### src/rtl/mix_columns_all.sv
// ---------------------------------------------------------------------------
// mix_columns_all
//   Registered AES MixColumns / InvMixColumns over a full 128-bit state.
//   All four columns are transformed in parallel by identical combinational
//   logic, and the result is captured in a single output register.
//   Latency is one clock and throughput is one state per clock.
//
// Ports
//   clk      in   1    rising-edge clock
//   reset    in   1    asynchronous, active-high reset; clears mixOut to 0
//   mixIn    in   128  input state, column-major (mixIn[127:120] = s(0,0))
//   inverse  in   1    0 = MixColumns, 1 = InvMixColumns, sampled with mixIn
//   mixOut   out  128  transformed state, registered, same byte layout
// ---------------------------------------------------------------------------
module mix_columns_all (
  input  logic         clk,
  input  logic         reset,
  input  logic [127:0] mixIn,
  input  logic         inverse,
  output logic [127:0] mixOut
);

  // Multiply by x in GF(2^8), reducing by x^8+x^4+x^3+x+1.
  function automatic logic [7:0] xt(input logic [7:0] x);
    return {x[6:0], 1'b0} ^ (x[7] ? 8'h1b : 8'h00);
  endfunction

  function automatic logic [7:0] mul3(input logic [7:0] x);
    return xt(x) ^ x;
  endfunction

  function automatic logic [7:0] mul9(input logic [7:0] x);
    return x ^ xt(xt(xt(x)));
  endfunction

  function automatic logic [7:0] mul11(input logic [7:0] x);
    return mul9(x) ^ xt(x);
  endfunction

  function automatic logic [7:0] mul13(input logic [7:0] x);
    return mul9(x) ^ xt(xt(x));
  endfunction

  function automatic logic [7:0] mul14(input logic [7:0] x);
    return xt(x) ^ xt(xt(x)) ^ xt(xt(xt(x)));
  endfunction

  // Transform one 32-bit column; the MSB byte is row 0.
  function automatic logic [31:0] mix_col(input logic [31:0] col,
                                          input logic        inv);
    logic [7:0] a0, a1, a2, a3;
    logic [7:0] b0, b1, b2, b3;
    {a0, a1, a2, a3} = col;
    if (!inv) begin
      b0 = xt(a0) ^ mul3(a1) ^ a2       ^ a3;
      b1 = a0     ^ xt(a1)   ^ mul3(a2) ^ a3;
      b2 = a0     ^ a1       ^ xt(a2)   ^ mul3(a3);
      b3 = mul3(a0) ^ a1     ^ a2       ^ xt(a3);
    end else begin
      b0 = mul14(a0) ^ mul11(a1) ^ mul13(a2) ^ mul9(a3);
      b1 = mul9(a0)  ^ mul14(a1) ^ mul11(a2) ^ mul13(a3);
      b2 = mul13(a0) ^ mul9(a1)  ^ mul14(a2) ^ mul11(a3);
      b3 = mul11(a0) ^ mul13(a1) ^ mul9(a2)  ^ mul14(a3);
    end
    return {b0, b1, b2, b3};
  endfunction

  logic [127:0] mix_d;
  logic [127:0] mix_q;

  // NOTE: every bit of mix_d is assigned on every pass (default first, then
  // the per-column loop), so no latch can be inferred.
  always_comb begin
    mix_d = '0;
    for (int c = 0; c < 4; c++) begin
      mix_d[32*c +: 32] = mix_col(mixIn[32*c +: 32], inverse);
    end
  end

  // NOTE: non-blocking assignment for registered state so every flop samples
  // its input on the same edge, independent of statement order.
  always_ff @(posedge clk or posedge reset) begin
    if (reset) begin
      mix_q <= '0;
    end else begin
      mix_q <= mix_d;
    end
  end

  assign mixOut = mix_q;

endmodule

### config.mk
export PLATFORM = asap7
export DESIGN_NAME = mix_columns_all
export DESIGN_NICKNAME = d
export VERILOG_FILES = /design/src/rtl/mix_columns_all.sv
export SDC_FILE = /design/constraint.sdc
export NUM_CORES = 1
export LEC_CHECK = 0
export ABC_AREA = 1
export ABC_CLOCK_PERIOD_IN_PS = 320
export BUFFER_PORTS_ARGS = -buffer_cell BUFx2_ASAP7_75t_R
export CAP_MARGIN = 25
export CORE_ASPECT_RATIO = 0.6
export CORE_MARGIN = 0.5
export CORE_UTILIZATION = 55
export CORNER = BC
export CTS_CLUSTER_DIAMETER = 15
export DETAILED_ROUTE_END_ITERATION = 16
export PLACE_DENSITY = 0.76
export SLEW_MARGIN = 30
export SYNTH_ARGS = -nofsm -noshare
export SYNTH_HDL_FRONTEND = slang
export SYNTH_SLANG_ARGS = --single-unit
### constraint.sdc
# times in ps, capacitances in fF
create_clock -name clk -period 320 [get_ports clk]
set_input_delay 32 -clock clk [delete_from_list [all_inputs] [get_ports clk]]
set_output_delay 32 -clock clk [all_outputs]
set_load 1 [all_outputs]
==> flow_summary.toml, run 1 <==
[run_status]
status = "finished, final reports clean"

[detailed_routing]
wl_per_cell_microns = 2.68
drt-initial-drc-count = 279
vias = 22100
antenna_violating_nets_post_route = 0
via_per_inst = 7.62
drtPass1Iterations = 4
wl_microns = 7780
post-route-drc-count = 0

[timing]
worst_pin_slew_ps = 154
finalSetupViolations = 0
rsz0062_at_grt = "false"
setup_tns_ps = 0
max_freq_ghz = 5.10
slew_viol_final = 0
layout_min_cycle_time_ps = 196
fin_ws_ps = 124
finalHoldViolCount = 0
min_period_over_period_pct = 61.3
slew_headroom_pct = 51.9

[clocking]
clock_path_buffers = 2
root_buffer = "BUFx8"
cts_buffers = 17
htreeDepth = 4
cts.sinks = 128
cts_tree = "done"
postCtsSetupBuffers = 0
clk_pin_slew_ps = 13

[logic_synthesis]
syn-cell-area_sq_um = 337
ys_ff_latch = 128
syn_inst = 2401
yosys_warnings = 1
yosys.cell_count.top_type = "XOR2x2"
synthArstFlopShare_pct = 100
synth_top_cell_by_area = "XOR2x2"
synth_top_area_share_pct = 49.8
syn_area_per_cell_sq_um = 0.140
ys_top_cells_by_area = "XOR2x2 50%, DFFASRHQNx1 14%, XNOR2x2 8.0%, NAND2x1 4.3%, INVx1 3.3%"
synth.distinct_cells = 28
synth_common_cells = "1046 x XOR2x2, 258 x INVx1, 169 x XNOR2x2, 167 x NAND2x1, 128 x DFFASRHQNx1"
seq_area_frac_synth_pct = 14.4
ys.flop_type = "DFFASRHQNx1"

[worst_setup_path]
slowest_stage = "XOR2x2"
crit_top_cell = "NAND2x1"
cpPeakStageDelay_ps = 42
cp-end-kind = "flip-flop"
cp_data_required_time_ps = 367
path_max_fanout = 11
worstSetupPathType = "in -> reg"
worstPathCellList = "BUFx2, XOR2x2, XOR2x2, NAND2x1, NAND2x1, NOR2x1, OAI21x1, NAND2x1, AND2x2, OAI21x1"
start_kind = "primary input"
cp_data_arrival_time_ps = 243

[power_and_ir_drop]
ir_drop_mv = 7.07
p_per_area_nw_per_um2 = 17900
p_leak_nw = 272

[grt]
grt_pass1_vias = 19900
grt-ovfl-total = 0
grt_usage_pct = 14.1
grt_pass1_wl_microns = 11500
grt_max_degree = 71

[layout]
drive_above_1_share_pct = 59.4
nNetsFinal = 2844
antenna-diode-count = 0
area_delta_synth_final_pct = 8.61
largest_reg_flops = 128

[placed_design]
io_buffers = 258
place_ws_ps = 63.9
hpwl_microns = 6240
gp_congestion = 0.635

[floorplan]
rows = 70
die_x_microns = 33.0
die_area_sq_um = 665
core_sq_um = 603
initial_core_util_pct = 55.9
die_h_microns = 20.2
ios = 259

[hold_path]
min_path_type = "in -> reg"

[run]
drv_cap = 0
==> per-stage QoR <==
stage	hold WS, ps	power [W]	util, %	area (sq um)	instances
2_1_floorplan	41.0	0.00498	-	343	2528
3_3_place_gp	52.2	0.00559	59.4	358	2864
3_5_place_dp	52.3	0.00563	59.4	358	2864
4_1_cts	1.07	0.00655	60.7	366	2901
5_1_grt	4.63	0.00674	60.7	366	2902
6_report	6.91	0.00654	60.7	366	2902
==> area by class of cell <==
type	count	area (sq um)
multi-input cells	1906	268
fillers	2938	237
flip-flops and latches	128	48.5
repair buffers	274	20.5
inverters	258	11.3
clock buffers	20	5.79
tie cells	128	5.60
well taps	176	5.13
clock inverters	12	1.59
==> worst max-delay path: cells and delay by family <==
| kind | cells | cell delay [ps] |
|---|---|---|
| compound gates | 2 | 19 |
| xor+xnor | 2 | 81 |
| buf+inv | 1 | 26 |
| simple gates | 5 | 78 |
==> logic make-up after synthesis <==
kind of cell,synth area share [%]
xor+xnor,58.5
buf+inv,6.20
compound gates,12.1
simple gates,8.84
flops,14.4
other cells,0.0130
==> final timing paths <==
kind / startpoint / depth (start not counted) / end
max: mixIn[94] / 10 / mixOut[84]
min: mixIn[35] / 4 / mixOut[59]
max in group asynchronous: reset / 6 / mixOut[13]
min in group asynchronous: reset / 5 / mixOut[117]
==> layout by cell type (no fill, tap or decap), drive strengths merged <==
master	n
INV	268
OA22	6
AND2	13
NAND3	13
NAND2	169
AO32	8
AOI21	45
TIEHI	128
OA21	59
OAI21	85
DFFASRHQN	128
BUF	294
NOR3	8
XOR2	1058
CKINVDC	2
NOR2	108
OR2	9
AND3	2
AO21	68
AO22	49
OAI22	36
XNOR2	170
==> routing by layer <==
metal / global-route usage, % / vias up / share of wire (%) / wire length [microns]
M7: 0 / - / 0 / 0
M6: 0 / 0 / 0 / 0
M5: 2.38 / 0 / 2.2 / 174
M4: 4.02 / 246 / 13 / 992
M3: 26.2 / 1597 / 45 / 3480
M2: 36.5 / 12500 / 40 / 3130
M1: - / 7809 / - / -
==> power by group <==
group / switching [W] / internal, W
logic: 0.00189 / 0.00273
registers: 0.0000882 / 0.000931
clock network: 0.000357 / 0.000547
total: 0.00234 / 0.00420
==> timing repair <==
item	in CTS	in global routing
hold endpoints to repair	37	1
resized for setup	0	0
hold buffers	5	1
No activity file was read; power rests on OpenSTA's default activity.
==> run 2, diff against run 1 <==
--- a/config.mk
+++ b/config.mk
@@ -6,7 +6,7 @@
 export NUM_CORES = 1
 export LEC_CHECK = 0
 export ABC_AREA = 1
-export ABC_CLOCK_PERIOD_IN_PS = 320
+export ABC_CLOCK_PERIOD_IN_PS = 190
 export BUFFER_PORTS_ARGS = -buffer_cell BUFx2_ASAP7_75t_R
 export CAP_MARGIN = 25
 export CORE_ASPECT_RATIO = 0.6
==> constraint.sdc (replaced) <==
# times in ps, capacitances in fF
create_clock -name clk -period 190 [get_ports clk]
set_input_delay 19 -clock clk [delete_from_list [all_inputs] [get_ports clk]]
set_output_delay 19 -clock clk [all_outputs]
set_load 1 [all_outputs]
==> run 2 against run 1 <==
  * Power grew 79%
  * Clock-buffer cell count shrank 2
  * Sequential power grew 69%
  * Die area is the same
  * Routed wire length grew 10%
  * Worst hold slack lost 1.3 ps
  * First-iteration DRC count grew 11%
  * Worst setup slack lost 96 ps
  * Utilization grew 8.3 points
  * Largest cell class unchanged
  * Highest routed layer unchanged
==> flow_summary.toml, run 2 (same netlist as run 1, synthesis figures left out) <==
[run_status]
status = "finished, final reports clean"

[power_and_ir_drop]
ir_drop_mv = 11.5
p_per_area_nw_per_um2 = 28100
power_w = 0.0117
p_leak_nw = 310

[timing]
min_period_over_period_pct = 85.4
fin_ws_ps = 27.7
finalSetupViolations = 0
slew_viol_final = 0
layout_min_cycle_time_ps = 162
finalHoldViolCount = 0
worst_pin_slew_ps = 87.6
slew_headroom_pct = 72.6
max_freq_ghz = 6.16
rsz0062_at_grt = "false"

[grt]
grt-ovfl-total = 0
grt_pass1_vias = 22600
grt_pass1_wl_microns = 12700
grt_max_degree = 47
grt_usage_pct = 15.6

[placed_design]
hpwl_microns = 7420
place_ws_ps = -24.9
gp_congestion = 0.635
io_buffers = 258

[clocking]
cts_tree = "done"
cts.sinks = 128
htreeDepth = 4
cts_hold_buf = 10
root_buffer = "BUFx8"
postCtsSetupBuffers = 0
clock_path_buffers = 2
cts_resized = 0
clk_pin_slew_ps = 14
cts_buffers = 17

[layout]
nNetsFinal = 3393
num-fill-cells = 2780
final_core_util_pct = 69.0
antenna-diode-count = 0
most-common-layout-cells = "1046 x XOR2x2, 507 x BUFx3, 268 x BUFx2"
largest_reg_flops = 128
area_delta_synth_final_pct = 23.5
drive_above_1_share_pct = 66.4
mostFrequentLayoutCell = "XOR2x2"

[floorplan]
ios = 259
die_area_sq_um = 665
die_h_microns = 20.2
core_sq_um = 603
die_x_microns = 33.0
rows = 70
initial_core_util_pct = 55.9

[worst_setup_path]
cp_data_arrival_time_ps = 204
worstSetupPathType = "in -> reg"
start_kind = "primary input"
path_max_fanout = 7
cp_data_required_time_ps = 231
crit_end = "mixOut[86]"
cp-end-kind = "flip-flop"
crit_start = "mixIn[91]"

[detailed_routing]
post-route-drc-count = 0
m4WireLength_microns = 1160
vias = 24500
wl_microns = 8580
wl_m2_microns = 3390
antenna_violating_nets_post_route = 0
wl_per_cell_microns = 2.49
drtPass1Iterations = 4
dr_wl_m3_microns = 3850
drt-initial-drc-count = 310
via_per_inst = 7.10

[hold_path]
holdPathStages = 5
min_path_type = "in -> reg"

[run]
drv_cap = 0
## run 2: cell type report
cell class | count | area [sq um] | share of cell area [%]
clock inverter | 14 | 1.50 | 0.361
multi-input combinational | 1906 | 268 | 64.3
sequential | 128 | 48.5 | 11.7
inverter | 258 | 11.4 | 2.73
clock buffer | 18 | 5.38 | 1.29
tie | 128 | 5.60 | 1.34
timing repair buffer | 823 | 71.0 | 17.0
tap | 176 | 5.13 | 1.23
## run 2: worst min path at each step
stage	slack (ps)	endpoint	from
3_5_place_dp	35	mixOut[118]	reset
2_1_floorplan	28	mixOut[26]	mixIn[2]
3_3_place_gp	35	mixOut[110]	reset
4_1_cts	2	mixOut[59]	mixIn[35]
5_1_grt	3	mixOut[59]	mixIn[35]
6_report	6	mixOut[59]	mixIn[35]
## run 2: per-stage QoR
stage / hold slack (ps) / area [sq um] / std cells / setup TNS, ps
after floorplan: 28.0 / 349 / 2528 / -416
after global placement: 34.9 / 409 / 3409 / -1702
after detailed placement: 35.1 / 409 / 3409 / -1866
after CTS: 1.51 / 416 / 3451 / 0
after global routing: 2.89 / 416 / 3451 / 0
final: 5.64 / 416 / 3451 / 0
## run 2: critical path: stages
cell and delay, ps:
BUFx2 11, BUFx2 18, XOR2x2 36, XOR2x2 30, XOR2x2 25, XOR2x2 24
XOR2x2 23, AO22x1 15
## run 2: report_power, final
part           internal, W  switching (W)
Combinational      0.00515        0.00339
Sequential         0.00157       0.000152
Clock             0.000859       0.000592
## run 2: layer usage
metal / vias up / share of wire [%] / global-route usage, %
M1: 8910 / - / -
M2: 13600 / 40 / 40.4
M3: 1716 / 45 / 29.2
M4: 244 / 13 / 4.34
M5: 0 / 2.1 / 2.19
M6: 0 / 0 / 0
M7: - / 0 / 0
==> run 3, diff against run 2 <==
--- a/config.mk
+++ b/config.mk
@@ -6,7 +6,6 @@
 export NUM_CORES = 1
 export LEC_CHECK = 0
 export ABC_AREA = 1
-export ABC_CLOCK_PERIOD_IN_PS = 190
 export BUFFER_PORTS_ARGS = -buffer_cell BUFx2_ASAP7_75t_R
 export CAP_MARGIN = 25
 export CORE_ASPECT_RATIO = 0.6
@@ -16,7 +15,7 @@
 export CTS_CLUSTER_DIAMETER = 15
 export DETAILED_ROUTE_END_ITERATION = 16
 export PLACE_DENSITY = 0.76
-export SLEW_MARGIN = 30
+export SLEW_MARGIN = 20
 export SYNTH_ARGS = -nofsm -noshare
 export SYNTH_HDL_FRONTEND = slang
 export SYNTH_SLANG_ARGS = --single-unit
==> constraint.sdc (replaced) <==
# times in ps, capacitances in fF
create_clock -name clk -period 210 [get_ports clk]
set_input_delay 21 -clock clk [delete_from_list [all_inputs] [get_ports clk]]
set_output_delay 21 -clock clk [all_outputs]
set_load 1 [all_outputs]
==> run 3 against run 2 <==
  * Worst hold slack worse by 0.20 ps
  * Sequential share of layout area rose by 0.46 points
  * Via count decreased by 2.5%
  * Clock power fell by 4%
  * Worst setup slack better by 9.9 ps
  * Clock-buffer cell count is 4 higher
  * Critical path type unchanged
  * Largest power group unchanged
==> flow_summary.toml, run 3 (same netlist as run 1, synthesis figures left out) <==
[worst_setup_path]
slowest_stage = "XOR2x2"
worstSetupPathType = "in -> reg"
cpPeakStageDelay_ps = 33
path_max_fanout = 7
crit_start = "mixIn[87]"
crit_end = "mixOut[93]"
crit_top_cell = "XOR2x2"
start_kind = "primary input"
cp-end-kind = "flip-flop"
cp_data_arrival_time_ps = 214
worstPathCellList = "BUFx2, BUFx2, XOR2x2, XOR2x2, XOR2x2, XOR2x2, XNOR2x2, AO22x2"
cp_data_required_time_ps = 252

[timing]
fin_ws_ps = 37.6
worst_pin_slew_ps = 82.5
holdWs_ps = 5.44
layout_min_cycle_time_ps = 172
max_freq_ghz = 5.80
rsz0062_at_grt = "false"
min_period_over_period_pct = 82.1
finalHoldViolCount = 0
slew_viol_final = 0
finalSetupViolations = 0
slew_headroom_pct = 74.2

[placed_design]
place_ws_ps = -5.69
io_buffers = 258
gp_congestion = 0.636
hpwl_microns = 7090
place_inst = 3236

[grt]
grt-ovfl-total = 0
grt_pass1_wl_microns = 12400
grt_max_degree = 29
grt_usage_pct = 15.2
grt_pass1_vias = 22000

[run]
drv_cap = 0

[detailed_routing]
m4WireLength_microns = 1180
dr_wl_m3_microns = 3820
wl_m2_microns = 3210
drt-initial-drc-count = 232
post-route-drc-count = 0
wl_per_cell_microns = 2.55
drtPass1Iterations = 4
wl_microns = 8370
antenna_violating_nets_post_route = 0
via_per_inst = 7.28
vias = 23900

[hold_path]
min_path_type = "in -> reg"

[floorplan]
initial_core_util_pct = 55.9
rows = 70
core_sq_um = 603
die_area_sq_um = 665
die_x_microns = 33.0
ios = 259
die_h_microns = 20.2

[layout]
antenna-diode-count = 0
mostFrequentLayoutCell = "XOR2x2"
drive_above_1_share_pct = 64.3
finalNonFillerCells = 3281
most-common-layout-cells = "1046 x XOR2x2, 346 x BUFx3, 270 x BUFx2"
nNetsFinal = 3223
largest_reg_flops = 128
area_delta_synth_final_pct = 18.9

[clocking]
clock_path_buffers = 2
cts_resized = 0
cts_buffers = 17
clk_pin_slew_ps = 11
postCtsSetupBuffers = 0
htreeDepth = 4
cts_tree = "done"
root_buffer = "BUFx8"
cts.sinks = 128

[run_status]
status = "finished, final reports clean"

[power_and_ir_drop]
ir_drop_mv = 11.7
p_per_area_nw_per_um2 = 26000
p_leak_nw = 298
[run 3: final cells by class]
cell class	count	area, sq um
clock buffer	22	6.24
inverter	258	11.3
sequential	128	48.5
timing repair buffer	653	55.3
tie	128	5.60
multi-input combinational	1906	268
fill	2805	202
tap	176	5.13
clock inverter	10	0.904
[run 3: per-layer routing]
metal,up-vias,share of wire [%],global-route usage [%]
M1,8568,-,-
M2,13300,38,38.3
M3,1789,46,29.1
M7,-,0,0
M6,0,0,0
M5,0,1.9,2.04
M4,251,14,4.73
[run 3: repair_timing]
action | in CTS | in global routing
setup endpoints to repair | 0 | 0
endpoints found under the hold margin | 31 | 0
hold buffers | 13 | 0
[run 3: worst min-delay path by stage]
stage	cells past startpoint	end	from
after floorplan	2	mixOut[26]	mixIn[2]
after global placement	2	mixOut[101]	reset
after detailed placement	2	mixOut[101]	reset
after CTS	4	mixOut[18]	mixIn[10]
after global routing	4	mixOut[18]	mixIn[10]
final	5	mixOut[50]	mixIn[58]
[run 3: per-stage QoR]
stage	TNS (ps)	util [%]	area, sq um	total power, W
4_1_cts	0	66.4	401	0.0104
6_report	0	66.4	401	0.0104
5_1_grt	0	66.4	401	0.0107
3_5_place_dp	-96.8	65.1	393	0.00899
3_3_place_gp	-43.6	65.1	393	0.00892
2_1_floorplan	0	-	343	0.00758
[run 3: critical path: cells and delay by family]
kind / cells / cell delay [ps]
compound gates: 1 / 15
xor+xnor: 5 / 141
buf+inv: 2 / 33
[run 3: where the power goes]
part | leakage (nW) | total [W] | switching (W) | internal (W)
Clock | 6.89 | 0.00139 | 0.000521 | 0.000874
Sequential | 15.1 | 0.00156 | 0.000141 | 0.00142
Combinational | 276 | 0.00747 | 0.00300 | 0.00448
